### src/rtl/key_bcd_counter.sv
// Debounced two-key BCD up/down counter with four seven-segment displays.
// Optional LEADING_ZERO_BLANK_EN blanks leading zero digits on hex3..hex1.

module key_bcd_debounce #(
    parameter int unsigned DEBOUNCE_CYCLES = 500000
) (
    input  logic max10_clk1_50,
    input  logic reset,
    input  logic key_n,
    output logic pressed,
    output logic press_evt
);
    localparam int unsigned CW = $clog2(DEBOUNCE_CYCLES + 1);

    logic [1:0]    sync_q;
    logic [CW-1:0] cnt_q;
    logic          sync_pressed;

    assign sync_pressed = ~sync_q[1];

    always_ff @(posedge max10_clk1_50) begin
        if (reset) begin
            sync_q    <= 2'b11;
            cnt_q     <= '0;
            pressed   <= 1'b0;
            press_evt <= 1'b0;
        end else begin
            sync_q    <= {sync_q[0], key_n};
            press_evt <= 1'b0;
            if (sync_pressed == pressed) begin
                cnt_q <= '0;
            end else if (cnt_q == CW'(DEBOUNCE_CYCLES - 1)) begin
                // This edge is the DEBOUNCE_CYCLES-th differing sample.
                cnt_q     <= '0;
                pressed   <= sync_pressed;
                press_evt <= sync_pressed;
            end else begin
                cnt_q <= cnt_q + 1'b1;
            end
        end
    end
endmodule

module key_bcd_counter #(
    parameter int unsigned DEBOUNCE_CYCLES = 500000
) (
    input  logic        max10_clk1_50,
    input  logic        reset,
    input  logic [1:0]  key,
    input  logic [9:0]  sw,
    output logic [15:0] count,
    output logic [7:0]  hex0,
    output logic [7:0]  hex1,
    output logic [7:0]  hex2,
    output logic [7:0]  hex3,
    output logic [9:0]  ledr
);
    localparam int NUM_KEYS = 2;

`ifdef LEADING_ZERO_BLANK_EN
    localparam logic [7:0] ZERO_HI = 8'hFF;
`else
    localparam logic [7:0] ZERO_HI = 8'hC0;
`endif

    function automatic logic [7:0] seg7(input logic [3:0] d);
        logic [7:0] s;
        case (d)
            4'd0:    s = 8'hC0;
            4'd1:    s = 8'hF9;
            4'd2:    s = 8'hA4;
            4'd3:    s = 8'hB0;
            4'd4:    s = 8'h99;
            4'd5:    s = 8'h92;
            4'd6:    s = 8'h82;
            4'd7:    s = 8'hF8;
            4'd8:    s = 8'h80;
            4'd9:    s = 8'h90;
            default: s = 8'hFF;
        endcase
        return s;
    endfunction

    logic [NUM_KEYS-1:0] key_pressed, key_evt;
    logic [3:0][3:0]     count_q, inc_d, dec_d;
    logic                inc_wrap, dec_wrap;
    logic                wrap_q, dir_q;
    logic [3:1]          blank;
    logic                unused_sw;

    assign unused_sw = ^sw[7:0];

    generate
        for (genvar g = 0; g < NUM_KEYS; g++) begin : g_key
            key_bcd_debounce #(.DEBOUNCE_CYCLES(DEBOUNCE_CYCLES)) u_deb (
                .max10_clk1_50 (max10_clk1_50),
                .reset         (reset),
                .key_n         (key[g]),
                .pressed       (key_pressed[g]),
                .press_evt     (key_evt[g])
            );
        end
    endgenerate

    // Ripple carry/borrow across digits; surviving carry means full wrap.
    always_comb begin
        inc_d    = count_q;
        dec_d    = count_q;
        inc_wrap = 1'b1;
        dec_wrap = 1'b1;
        for (int i = 0; i < 4; i++) begin
            if (inc_wrap) begin
                if (count_q[i] >= 4'd9) begin
                    inc_d[i] = 4'd0;
                end else begin
                    inc_d[i] = count_q[i] + 4'd1;
                    inc_wrap = 1'b0;
                end
            end
            if (dec_wrap) begin
                if (count_q[i] == 4'd0) begin
                    dec_d[i] = 4'd9;
                end else begin
                    dec_d[i] = count_q[i] - 4'd1;
                    dec_wrap = 1'b0;
                end
            end
        end
    end

    always_comb begin
        blank = '0;
`ifdef LEADING_ZERO_BLANK_EN
        blank[3] = (count_q[3] == 4'd0);
        blank[2] = blank[3] && (count_q[2] == 4'd0);
        blank[1] = blank[2] && (count_q[1] == 4'd0);
`endif
    end

    always_ff @(posedge max10_clk1_50) begin
        if (reset) begin
            count_q <= '0;
            wrap_q  <= 1'b0;
            dir_q   <= 1'b0;
            hex0    <= 8'hC0;
            hex1    <= ZERO_HI;
            hex2    <= ZERO_HI;
            hex3    <= ZERO_HI;
        end else begin
            dir_q <= sw[9];
            if (key_evt[1]) begin
                count_q <= '0;
                wrap_q  <= 1'b0;
            end else if (key_evt[0] && !sw[8]) begin
                if (sw[9]) begin
                    count_q <= dec_d;
                    if (dec_wrap) wrap_q <= 1'b1;
                end else begin
                    count_q <= inc_d;
                    if (inc_wrap) wrap_q <= 1'b1;
                end
            end
            hex0 <= seg7(count_q[0]);
            hex1 <= blank[1] ? 8'hFF : seg7(count_q[1]);
            hex2 <= blank[2] ? 8'hFF : seg7(count_q[2]);
            hex3 <= blank[3] ? 8'hFF : seg7(count_q[3]);
        end
    end

    assign count = count_q;
    assign ledr  = {dir_q, wrap_q, 6'b0, key_pressed};
endmodule
### config.mk
export PLATFORM = asap7
export DESIGN_NAME = key_bcd_counter
export DESIGN_NICKNAME = d
export VERILOG_FILES = /design/src/rtl/key_bcd_counter.sv
export SDC_FILE = /design/constraint.sdc
export NUM_CORES = 1
export LEC_CHECK = 0
export BUFFER_PORTS_ARGS = -buffer_cell BUFx2_ASAP7_75t_R
export CAP_MARGIN = 5
export CORE_ASPECT_RATIO = 0.7
export CORE_MARGIN = 1.5
export CORE_UTILIZATION = 55
export CORNER = TC
export CTS_CLUSTER_SIZE = 8
export DETAILED_ROUTE_END_ITERATION = 7
export PLACE_DENSITY = 0.76
export SYNTH_ARGS = -nofsm -noshare
export SYNTH_HDL_FRONTEND = slang
export SYNTH_SLANG_ARGS = --single-unit
### constraint.sdc
# times in ps, capacitances in fF
create_clock -name max10_clk1_50 -period 680 [get_ports max10_clk1_50]
set_clock_uncertainty 10 [all_clocks]
set_input_delay 136 -clock max10_clk1_50 [delete_from_list [all_inputs] [get_ports max10_clk1_50]]
set_output_delay 136 -clock max10_clk1_50 [all_outputs]
set_load 2 [all_outputs]
==> impl_metrics.ini, run 1 <==
[outcome]
status = finished, final reports clean

[critical_path]
cp.required_ps = 534
crit_arrival_ps = 276
r2r-end = g_key[0].u_deb.cnt_q[15]
max_stage_delay_ps = 108
start_kind = flip-flop
path_max_fanout = 13
rr_startpoint = g_key[0].u_deb.cnt_q[0]
endpoint_kind = output pin
worstSetupPathType = reg2out
rr_worst_depth = 5
cp_cell_sequence = INVx1, BUFx2
slowest_stage = DFFHQNx1
r2r_slack_ps = 319

[sta]
max_clock_freq_mhz = 2371
finalHoldViolations = 0
relSlewSlack_pct = 52.80
period_needed_ps = 421.7
whs_ps = 35.44
setup_viol = 0
worst_pin_slew_ps = 151.1
rsz0062_at_grt = false
fin_tns_setup_ps = 0
maxSlewViolCount = 0
post-route-period-util_pct = 62.01

[place]
place_congestion = 0.5409
io_buffers = 53
post-dp-hpwl_um = 900.8

[cts]
cts_buffers = 9
clk_pin_slew_ps = 29
cts_tree = built
postCtsHoldBufs = 0
root_buffer = BUFx4
post-cts-setup-buffers = 0
cts_max_path_buffers = 2
clock_latency_ps = 66
cts.repair.resized = 0
cts_max_level = 3
cts_num_sinks = 92

[global_route]
track_usage_pct = 7.201
grt_pass1_vias = 4613
grt_pass1_wl_mm = 2.093
grt-ovfl-total = 0
grt_max_degree = 38

[detailed_routing]
vias = 5138
post_drt_wl_per_cell_um = 1.839
vias_per_cell = 7.403
dr.pass1.iters = 4
drt_iter0_drc = 169
drcViolationCount = 0
ant_nets = 0
routed_wl_mm = 1.276

[yosys]
synth-seq-cells = 92
netlist_area_um2 = 72.54
postSynthCellCount = 599
synthTopCellsByArea = DFFHQNx1 (37%), AO21x1 (5.7%), NAND2x1 (5.5%)
synth_top_cell_by_area = DFFHQNx1
ys_async_sr_fraction_pct = 0
ys.flop_type = DFFHQNx1
yosysUniqueCellTypes = 37
yosysSeqAreaShare_pct = 36.98
yosysWarnings = 1
synthDominantCellAreaShare_pct = 36.98
postSynthAreaPerCell_um2 = 0.1211

[finish]
n_antenna_cell = 0
area_growth_pct = 6.071
final_cell_mix = DFFHQNx1 (92), INVx1 (73), BUFx2 (53), AO21x1 (47), NAND2x1 (46)
final_common_cell = DFFHQNx1
drive_gt1_share_pct = 29.33
fillers = 699
finalNetCount = 633

[power_and_ir_drop]
p_leak_nw = 77.10
p_clk_share_pct = 39.1
p_int_w = 0.0002149
swShare_pct = 22.65
switchingPower_w = 0.00006293
p_seq_share_pct = 57.5
max-vdd-ir-drop_uv = 1444
powerDensity_nw_per_um2 = 3612
comb_power_share_pct = 3.5

[worst_hold_path]
hold-path-endpoint = g_key[1].u_deb.sync_q[1]
hold_class = reg2reg
min_from = g_key[1].u_deb.sync_q[0]
min_path_cells = 1

[floorplanning]
coreArea_um2 = 129.1
dieArea_um2 = 210.9
dieWidth_um = 16.73
die_y_um = 12.61
rows = 35
start_util_pct = 56.18
pin_count = 72

[flow_run]
cap_violations = 0
## worst max-delay path: cells and delay by family (launching register included)
| kind | cells | cell delay [ps] |
|---|---|---|
| flip-flops | 1 | 108 |
| buffers and inverters | 2 | 100 |
## sequential cells by signal, summed over array words and instances (netlist names)
signal and flops:
hex1 7, dir_q 1, hex0 7, hex2 7, g_key.u_deb.press_evt 2, g_key.u_deb.pressed 2
count 16, g_key.u_deb.sync_q 4, wrap_q 1, g_key.u_deb.cnt_q 38, hex3 7
## worst max-delay path by stage
| stage | from | endpoint | slack (ps) | cells past startpoint |
|---|---|---|---|---|
| 2_1_floorplan | sw[9] | count[14] | 323 | 7 |
| 6_report | count[8] | count[8] | 258 | 2 |
| 3_3_place_gp | sw[9] | count[10] | 229 | 6 |
| 5_1_grt | count[8] | count[8] | 246 | 2 |
| 3_5_place_dp | sw[9] | count[10] | 228 | 6 |
| 4_1_cts | count[8] | count[8] | 258 | 2 |
## logic make-up after synthesis
logic type	share of synthesized area, %
AO/OA/AOI/OAI	20.58
other	0.1206
buffers and inverters	9.930
AND/OR/NAND/NOR	28.38
XOR/XNOR	4.000
flip-flops	36.98
## layer usage
layer	routed length, µm	global-route usage [%]
M2	530	17.26
M3	597	13.49
M4	126	2.896
M5	22	1.491
M6	0	0
M7	0	0
## power by group through the flow
stage                     clock network, W  registers, W   logic (W)
after detailed placement                 0      0.000167  0.00000951
after global placement                   0      0.000167  0.00000941
after global routing              0.000114      0.000160   0.0000101
final                             0.000109      0.000160  0.00000960
after floorplan                          0      0.000167  0.00000953
after CTS                         0.000110      0.000160  0.00000955
## through the flow
step | setup WS [ps] | area [µm²] | utilization [%] | total power (W) | instances
2_1_floorplan | 322.6 | 72.89 | - | 0.0001762 | 607
3_3_place_gp | 228.7 | 74.87 | 57.99 | 0.0001761 | 678
3_5_place_dp | 228.5 | 74.87 | 57.99 | 0.0001762 | 678
4_1_cts | 257.9 | 76.94 | 59.59 | 0.0002791 | 694
5_1_grt | 245.6 | 76.94 | 59.59 | 0.0002840 | 694
6_report | 258.3 | 76.94 | 59.59 | 0.0002779 | 694
## Yosys cell counts (9+ instances only)
cell type,n
AOI21x1,12
OA211x2,15
XOR2x2,10
OA21x2,30
AND4x1,12
AND3x1,45
AND2x2,34
AO21x1,47
OR2x2,9
OR3x1,24
DFFHQNx1,92
OAI21x1,17
BUFx2,51
NOR2x1,22
OR4x1,10
NAND2x1,46
OR5x1,10
INVx1,73
## cell type report
type | count | area (µm²) | share of cell area, %
Multi-Input combinational cell | 379 | 38.42 | 49.93
Sequential cell | 92 | 26.83 | 34.87
Clock buffer | 13 | 1.793 | 2.331
Timing Repair Buffer | 54 | 3.951 | 5.135
Tap cell | 70 | 2.041 | 2.653
Clock inverter | 3 | 0.2770 | 0.3601
Inverter | 73 | 3.193 | 4.150
Tie cell | 10 | 0.4374 | 0.5685
(Power assumes the default switching activity.)
==> run 2, diff against run 1 <==
Clock period 680 ps to 435 ps, I/O delays scaled along.
==> run 2 against run 1 <==
Effect of this change:
- highest routed layer unchanged
- die area stayed put
- design area is 0.55% higher
- core utilization rose by 0.33 points
- final cell count rose by 0.58%
- clock power increased by 56%
- combinational power up 61%
==> impl_metrics.ini, run 2 (synthesized netlist as in run 1, its figures left out) <==
[outcome]
status = finished, final reports clean

[sta]
fin_tns_setup_ps = 0
worst_pin_slew_ps = 154.4
finalHoldViolations = 0
period_needed_ps = 370.6
maxSlewViolCount = 0
post-route-period-util_pct = 85.19
relSlewSlack_pct = 51.74
max_clock_freq_mhz = 2698
whs_ps = 30.81
rsz0062_at_grt = false
setup_viol = 0

[detailed_routing]
drcViolationCount = 0
ant_nets = 0
vias_per_cell = 7.223
dr.pass1.iters = 4
drt_iter0_drc = 154
routed_wl_mm = 1.305
vias = 5042
post_drt_wl_per_cell_um = 1.870

[place]
dp_cells = 683
place_congestion = 0.5416
post-dp-hpwl_um = 944.7
io_buffers = 53

[cts]
cts.repair.resized = 0
cts_max_level = 3
cts_max_path_buffers = 2
cts_tree = built
postCtsHoldBufs = 0
cts_num_sinks = 92
root_buffer = BUFx4
cts_buffers = 9
clock_latency_ps = 65
clk_pin_slew_ps = 27
post-cts-setup-buffers = 0

[finish]
fin_cells = 698
multi_input_area_um2 = 38.42
finalNetCount = 638
area_growth_pct = 6.654
largest_register_ff_count = 38
seq_area_um2 = 26.83
drive_gt1_share_pct = 29.78
fillers = 687
final_common_cell = DFFHQNx1
n_antenna_cell = 0
utilization_pct = 59.92
regMostFlops = g_key.u_deb.cnt_q
final_cell_mix = DFFHQNx1 (92), INVx1 (73), BUFx2 (54), AO21x1 (47), NAND2x1 (46)

[global_route]
grt_pass1_wl_mm = 2.110
grt_use_m4_pct = 2.988
busiest_layer = M2
grt_max_degree = 24
m3_usage_pct = 14.03
grt_pass1_vias = 4586
m2_usage_pct = 17.28
grt-ovfl-total = 0
track_usage_pct = 7.365

[critical_path]
path_max_fanout = 13
cp.required_ps = 338
cp_cell_sequence = INVx1, BUFx2
start_kind = flip-flop
crit_arrival_ps = 274
worstSetupPathType = reg2out
max_stage_delay_ps = 108
endpoint_kind = output pin
slowest_stage = DFFHQNx1

[power_and_ir_drop]
fin_total_pwr_w = 0.0004353
powerDensity_nw_per_um2 = 5627
max-vdd-ir-drop_uv = 2087
p_leak_nw = 77.94

[floorplanning]
dieWidth_um = 16.73
start_util_pct = 56.18
dieArea_um2 = 210.9
pin_count = 72
coreArea_um2 = 129.1
die_y_um = 12.61
rows = 35

[worst_hold_path]
hold_class = in2reg

[flow_run]
cap_violations = 0
[run 2: area by class of cell]
cell class / instances / area share, %
Multi-Input combinational cell: 379 / 49.66
Sequential cell: 92 / 34.68
Timing Repair Buffer: 59 / 5.673
Inverter: 73 / 4.127
Tap cell: 70 / 2.639
Clock buffer: 14 / 2.525
Tie cell: 10 / 0.5654
Clock inverter: 1 / 0.1319
[run 2: report_power, final]
group / total, W / internal, W / leakage [nW] / switching (W)
clock: 0.000170 / 0.0000872 / 2.74 / 0.0000831
combinational: 0.0000155 / 0.00000539 / 55.1 / 0.0000100
sequential: 0.000250 / 0.000249 / 20.1 / 0.000000601
[run 2: metrics by stage]
stage / setup WS [ps] / cell area, µm²
2_1_floorplan: 100.4 / 72.89
3_3_place_gp: 70.55 / 75.31
3_5_place_dp: 68.98 / 75.31
4_1_cts: 63.19 / 77.36
5_1_grt: 51.78 / 77.36
6_report: 64.42 / 77.36
[run 2: layer usage]
layer  routed length [µm]  part of all wire, %
M2                    541                   41
M7                      0                    0
M3                    610                   47
M6                      0                    0
M5                     30                  2.3
M4                    123                  9.4
[run 2: worst paths after layout]
check	from	endpoint	slack [ps]	cells after the start
max	count[8]	count[8]	64	2
min reg2reg	g_key[0].u_deb.sync_q[0]	g_key[0].u_deb.sync_q[1]	35	1
min	key[1]	g_key[1].u_deb.sync_q[0]	31	2
max reg2reg	g_key[0].u_deb.cnt_q[0]	g_key[0].u_deb.cnt_q[15]	76	5
[run 2: worst max-delay path, delay by kind of cell (launching register included)]
family / cells / cell delay [ps]
flops: 1 / 108
buf+inv: 2 / 101
==> run 3, diff against run 2 <==
Settings changed: CORE_MARGIN 1.5 to 0.75.
==> run 3 against run 2 <==
Effect of this change:
- global-route usage grew 1.7 points
- via count shrank 0.87%
- core utilization shrank 0.26 points
- final cell count is the same
- register-to-register slack is essentially flat
- fmax is essentially flat
- design area is essentially flat
- first-iteration DRC count shrank 11%
- critical path depth is the same
- largest cell class unchanged
==> impl_metrics.ini, run 3 (synthesized netlist as in run 1, its figures left out) <==
[critical_path]
path_max_fanout = 13
start_kind = flip-flop
crit_arrival_ps = 274
worstSetupPathType = reg2out
endpoint_kind = output pin
cp.required_ps = 338

[detailed_routing]
vias_per_cell = 7.160
vias = 4998
post_drt_wl_per_cell_um = 1.758
dr.pass1.iters = 3
drt_iter0_drc = 137
ant_nets = 0
drcViolationCount = 0
routed_wl_mm = 1.227

[place]
post-place-ws_ps = 71.65
post-dp-hpwl_um = 857.2
dp_cells = 682
place_congestion = 0.5524
io_buffers = 53

[sta]
setup_viol = 0
rsz0062_at_grt = false
maxSlewViolCount = 0
relSlewSlack_pct = 52.37
fin_tns_setup_ps = 0
finalHoldViolations = 0
max_clock_freq_mhz = 2697
period_needed_ps = 370.8
setup_slack_ps = 64.18
post-route-period-util_pct = 85.25
worst_pin_slew_ps = 152.4

[power_and_ir_drop]
p_leak_nw = 77.80
p_int_w = 0.0003397
swShare_pct = 22.25
fin_total_pwr_w = 0.0004370
p_seq_share_pct = 57.1
p_clk_share_pct = 39.4
switchingPower_w = 0.00009723
max-vdd-ir-drop_uv = 1884
powerDensity_nw_per_um2 = 5651
comb_power_share_pct = 3.5

[worst_hold_path]
hold_class = in2reg

[floorplanning]
coreArea_um2 = 129.6
dieWidth_um = 15.23
dieArea_um2 = 169.1
start_util_pct = 55.96
rows = 35
pin_count = 72
die_y_um = 11.11

[cts]
cts_buffers = 9
cts_num_sinks = 92
clk_pin_slew_ps = 28
postCtsHoldBufs = 0
cts_max_level = 3
post-cts-setup-buffers = 0
clock_latency_ps = 66
root_buffer = BUFx4
cts.repair.resized = 0
cts_max_path_buffers = 2
cts_tree = built

[finish]
finalNetCount = 637
final_cell_mix = DFFHQNx1 (92), INVx1 (73), BUFx2 (54), AO21x1 (47), NAND2x1 (46)
final_common_cell = DFFHQNx1
drive_gt1_share_pct = 29.78
largest_register_ff_count = 38
n_antenna_cell = 0
utilization_pct = 59.66
regMostFlops = g_key.u_deb.cnt_q
area_growth_pct = 6.614
fin_cells = 698

[flow_run]
cap_violations = 0

[global_route]
grt_pass1_vias = 4558
grt_pass1_wl_mm = 2.041
grt_max_degree = 23
track_usage_pct = 9.062
grt-ovfl-total = 0

[outcome]
status = finished, final reports clean
run 3: changes by cell type in the layout (fill, tap and decap cells not counted), sizes merged:
cell	change
BUF	-2
INV	+2
run 3: layout make-up:
cell class                      instances  area (µm²)
Clock buffer                           13       1.837
Tie cell                               10      0.4374
Sequential cell                        92       26.83
Fill cell                             679       52.28
Tap cell                               70       2.041
Clock inverter                          3      0.2770
Multi-Input combinational cell        379       38.42
Timing Repair Buffer                   58       4.301
Inverter                               73       3.193
run 3: stage by stage:
stage               area, µm²  hold WS, ps
floorplan               72.89        35.68
global placement        75.22        35.84
detailed placement      75.22        36.03
CTS                     77.33        28.56
global route            77.33        26.05
finish                  77.33        30.38
run 3: critical path, stage by stage, from the launching register on:
cell and delay [ps]:
DFFHQNx1 108, INVx1 60, BUFx2 39
run 3: power groups by stage:
stage | sequential (W) | combinational [W] | clock [W]
5_1_grt | 0.000249 | 0.0000162 | 0.000182
3_3_place_gp | 0.000261 | 0.0000152 | 0
4_1_cts | 0.000250 | 0.0000153 | 0.000175
6_report | 0.000250 | 0.0000154 | 0.000172
3_5_place_dp | 0.000261 | 0.0000153 | 0
2_1_floorplan | 0.000260 | 0.0000149 | 0
run 3: metal layers:
metal / part of all wire [%] / track usage, % / routed length [µm]
M4: 9.0 / 2.896 / 111
M5: 2.2 / 2.144 / 27
M6: 0 / 0 / 0
M7: 0 / 0 / 0
M2: 41 / 21.59 / 503
M3: 48 / 17.60 / 584
run 3: path summary, 6_finish.rpt:
path	end	depth (start not counted)	slack [ps]	from
setup / recovery	count[8]	2	64	count[8]
hold / removal	g_key[1].u_deb.sync_q[0]	2	30	key[1]
setup reg to reg	g_key[0].u_deb.cnt_q[15]	5	77	g_key[0].u_deb.cnt_q[0]
hold reg to reg	g_key[1].u_deb.sync_q[1]	1	35	g_key[1].u_deb.sync_q[0]
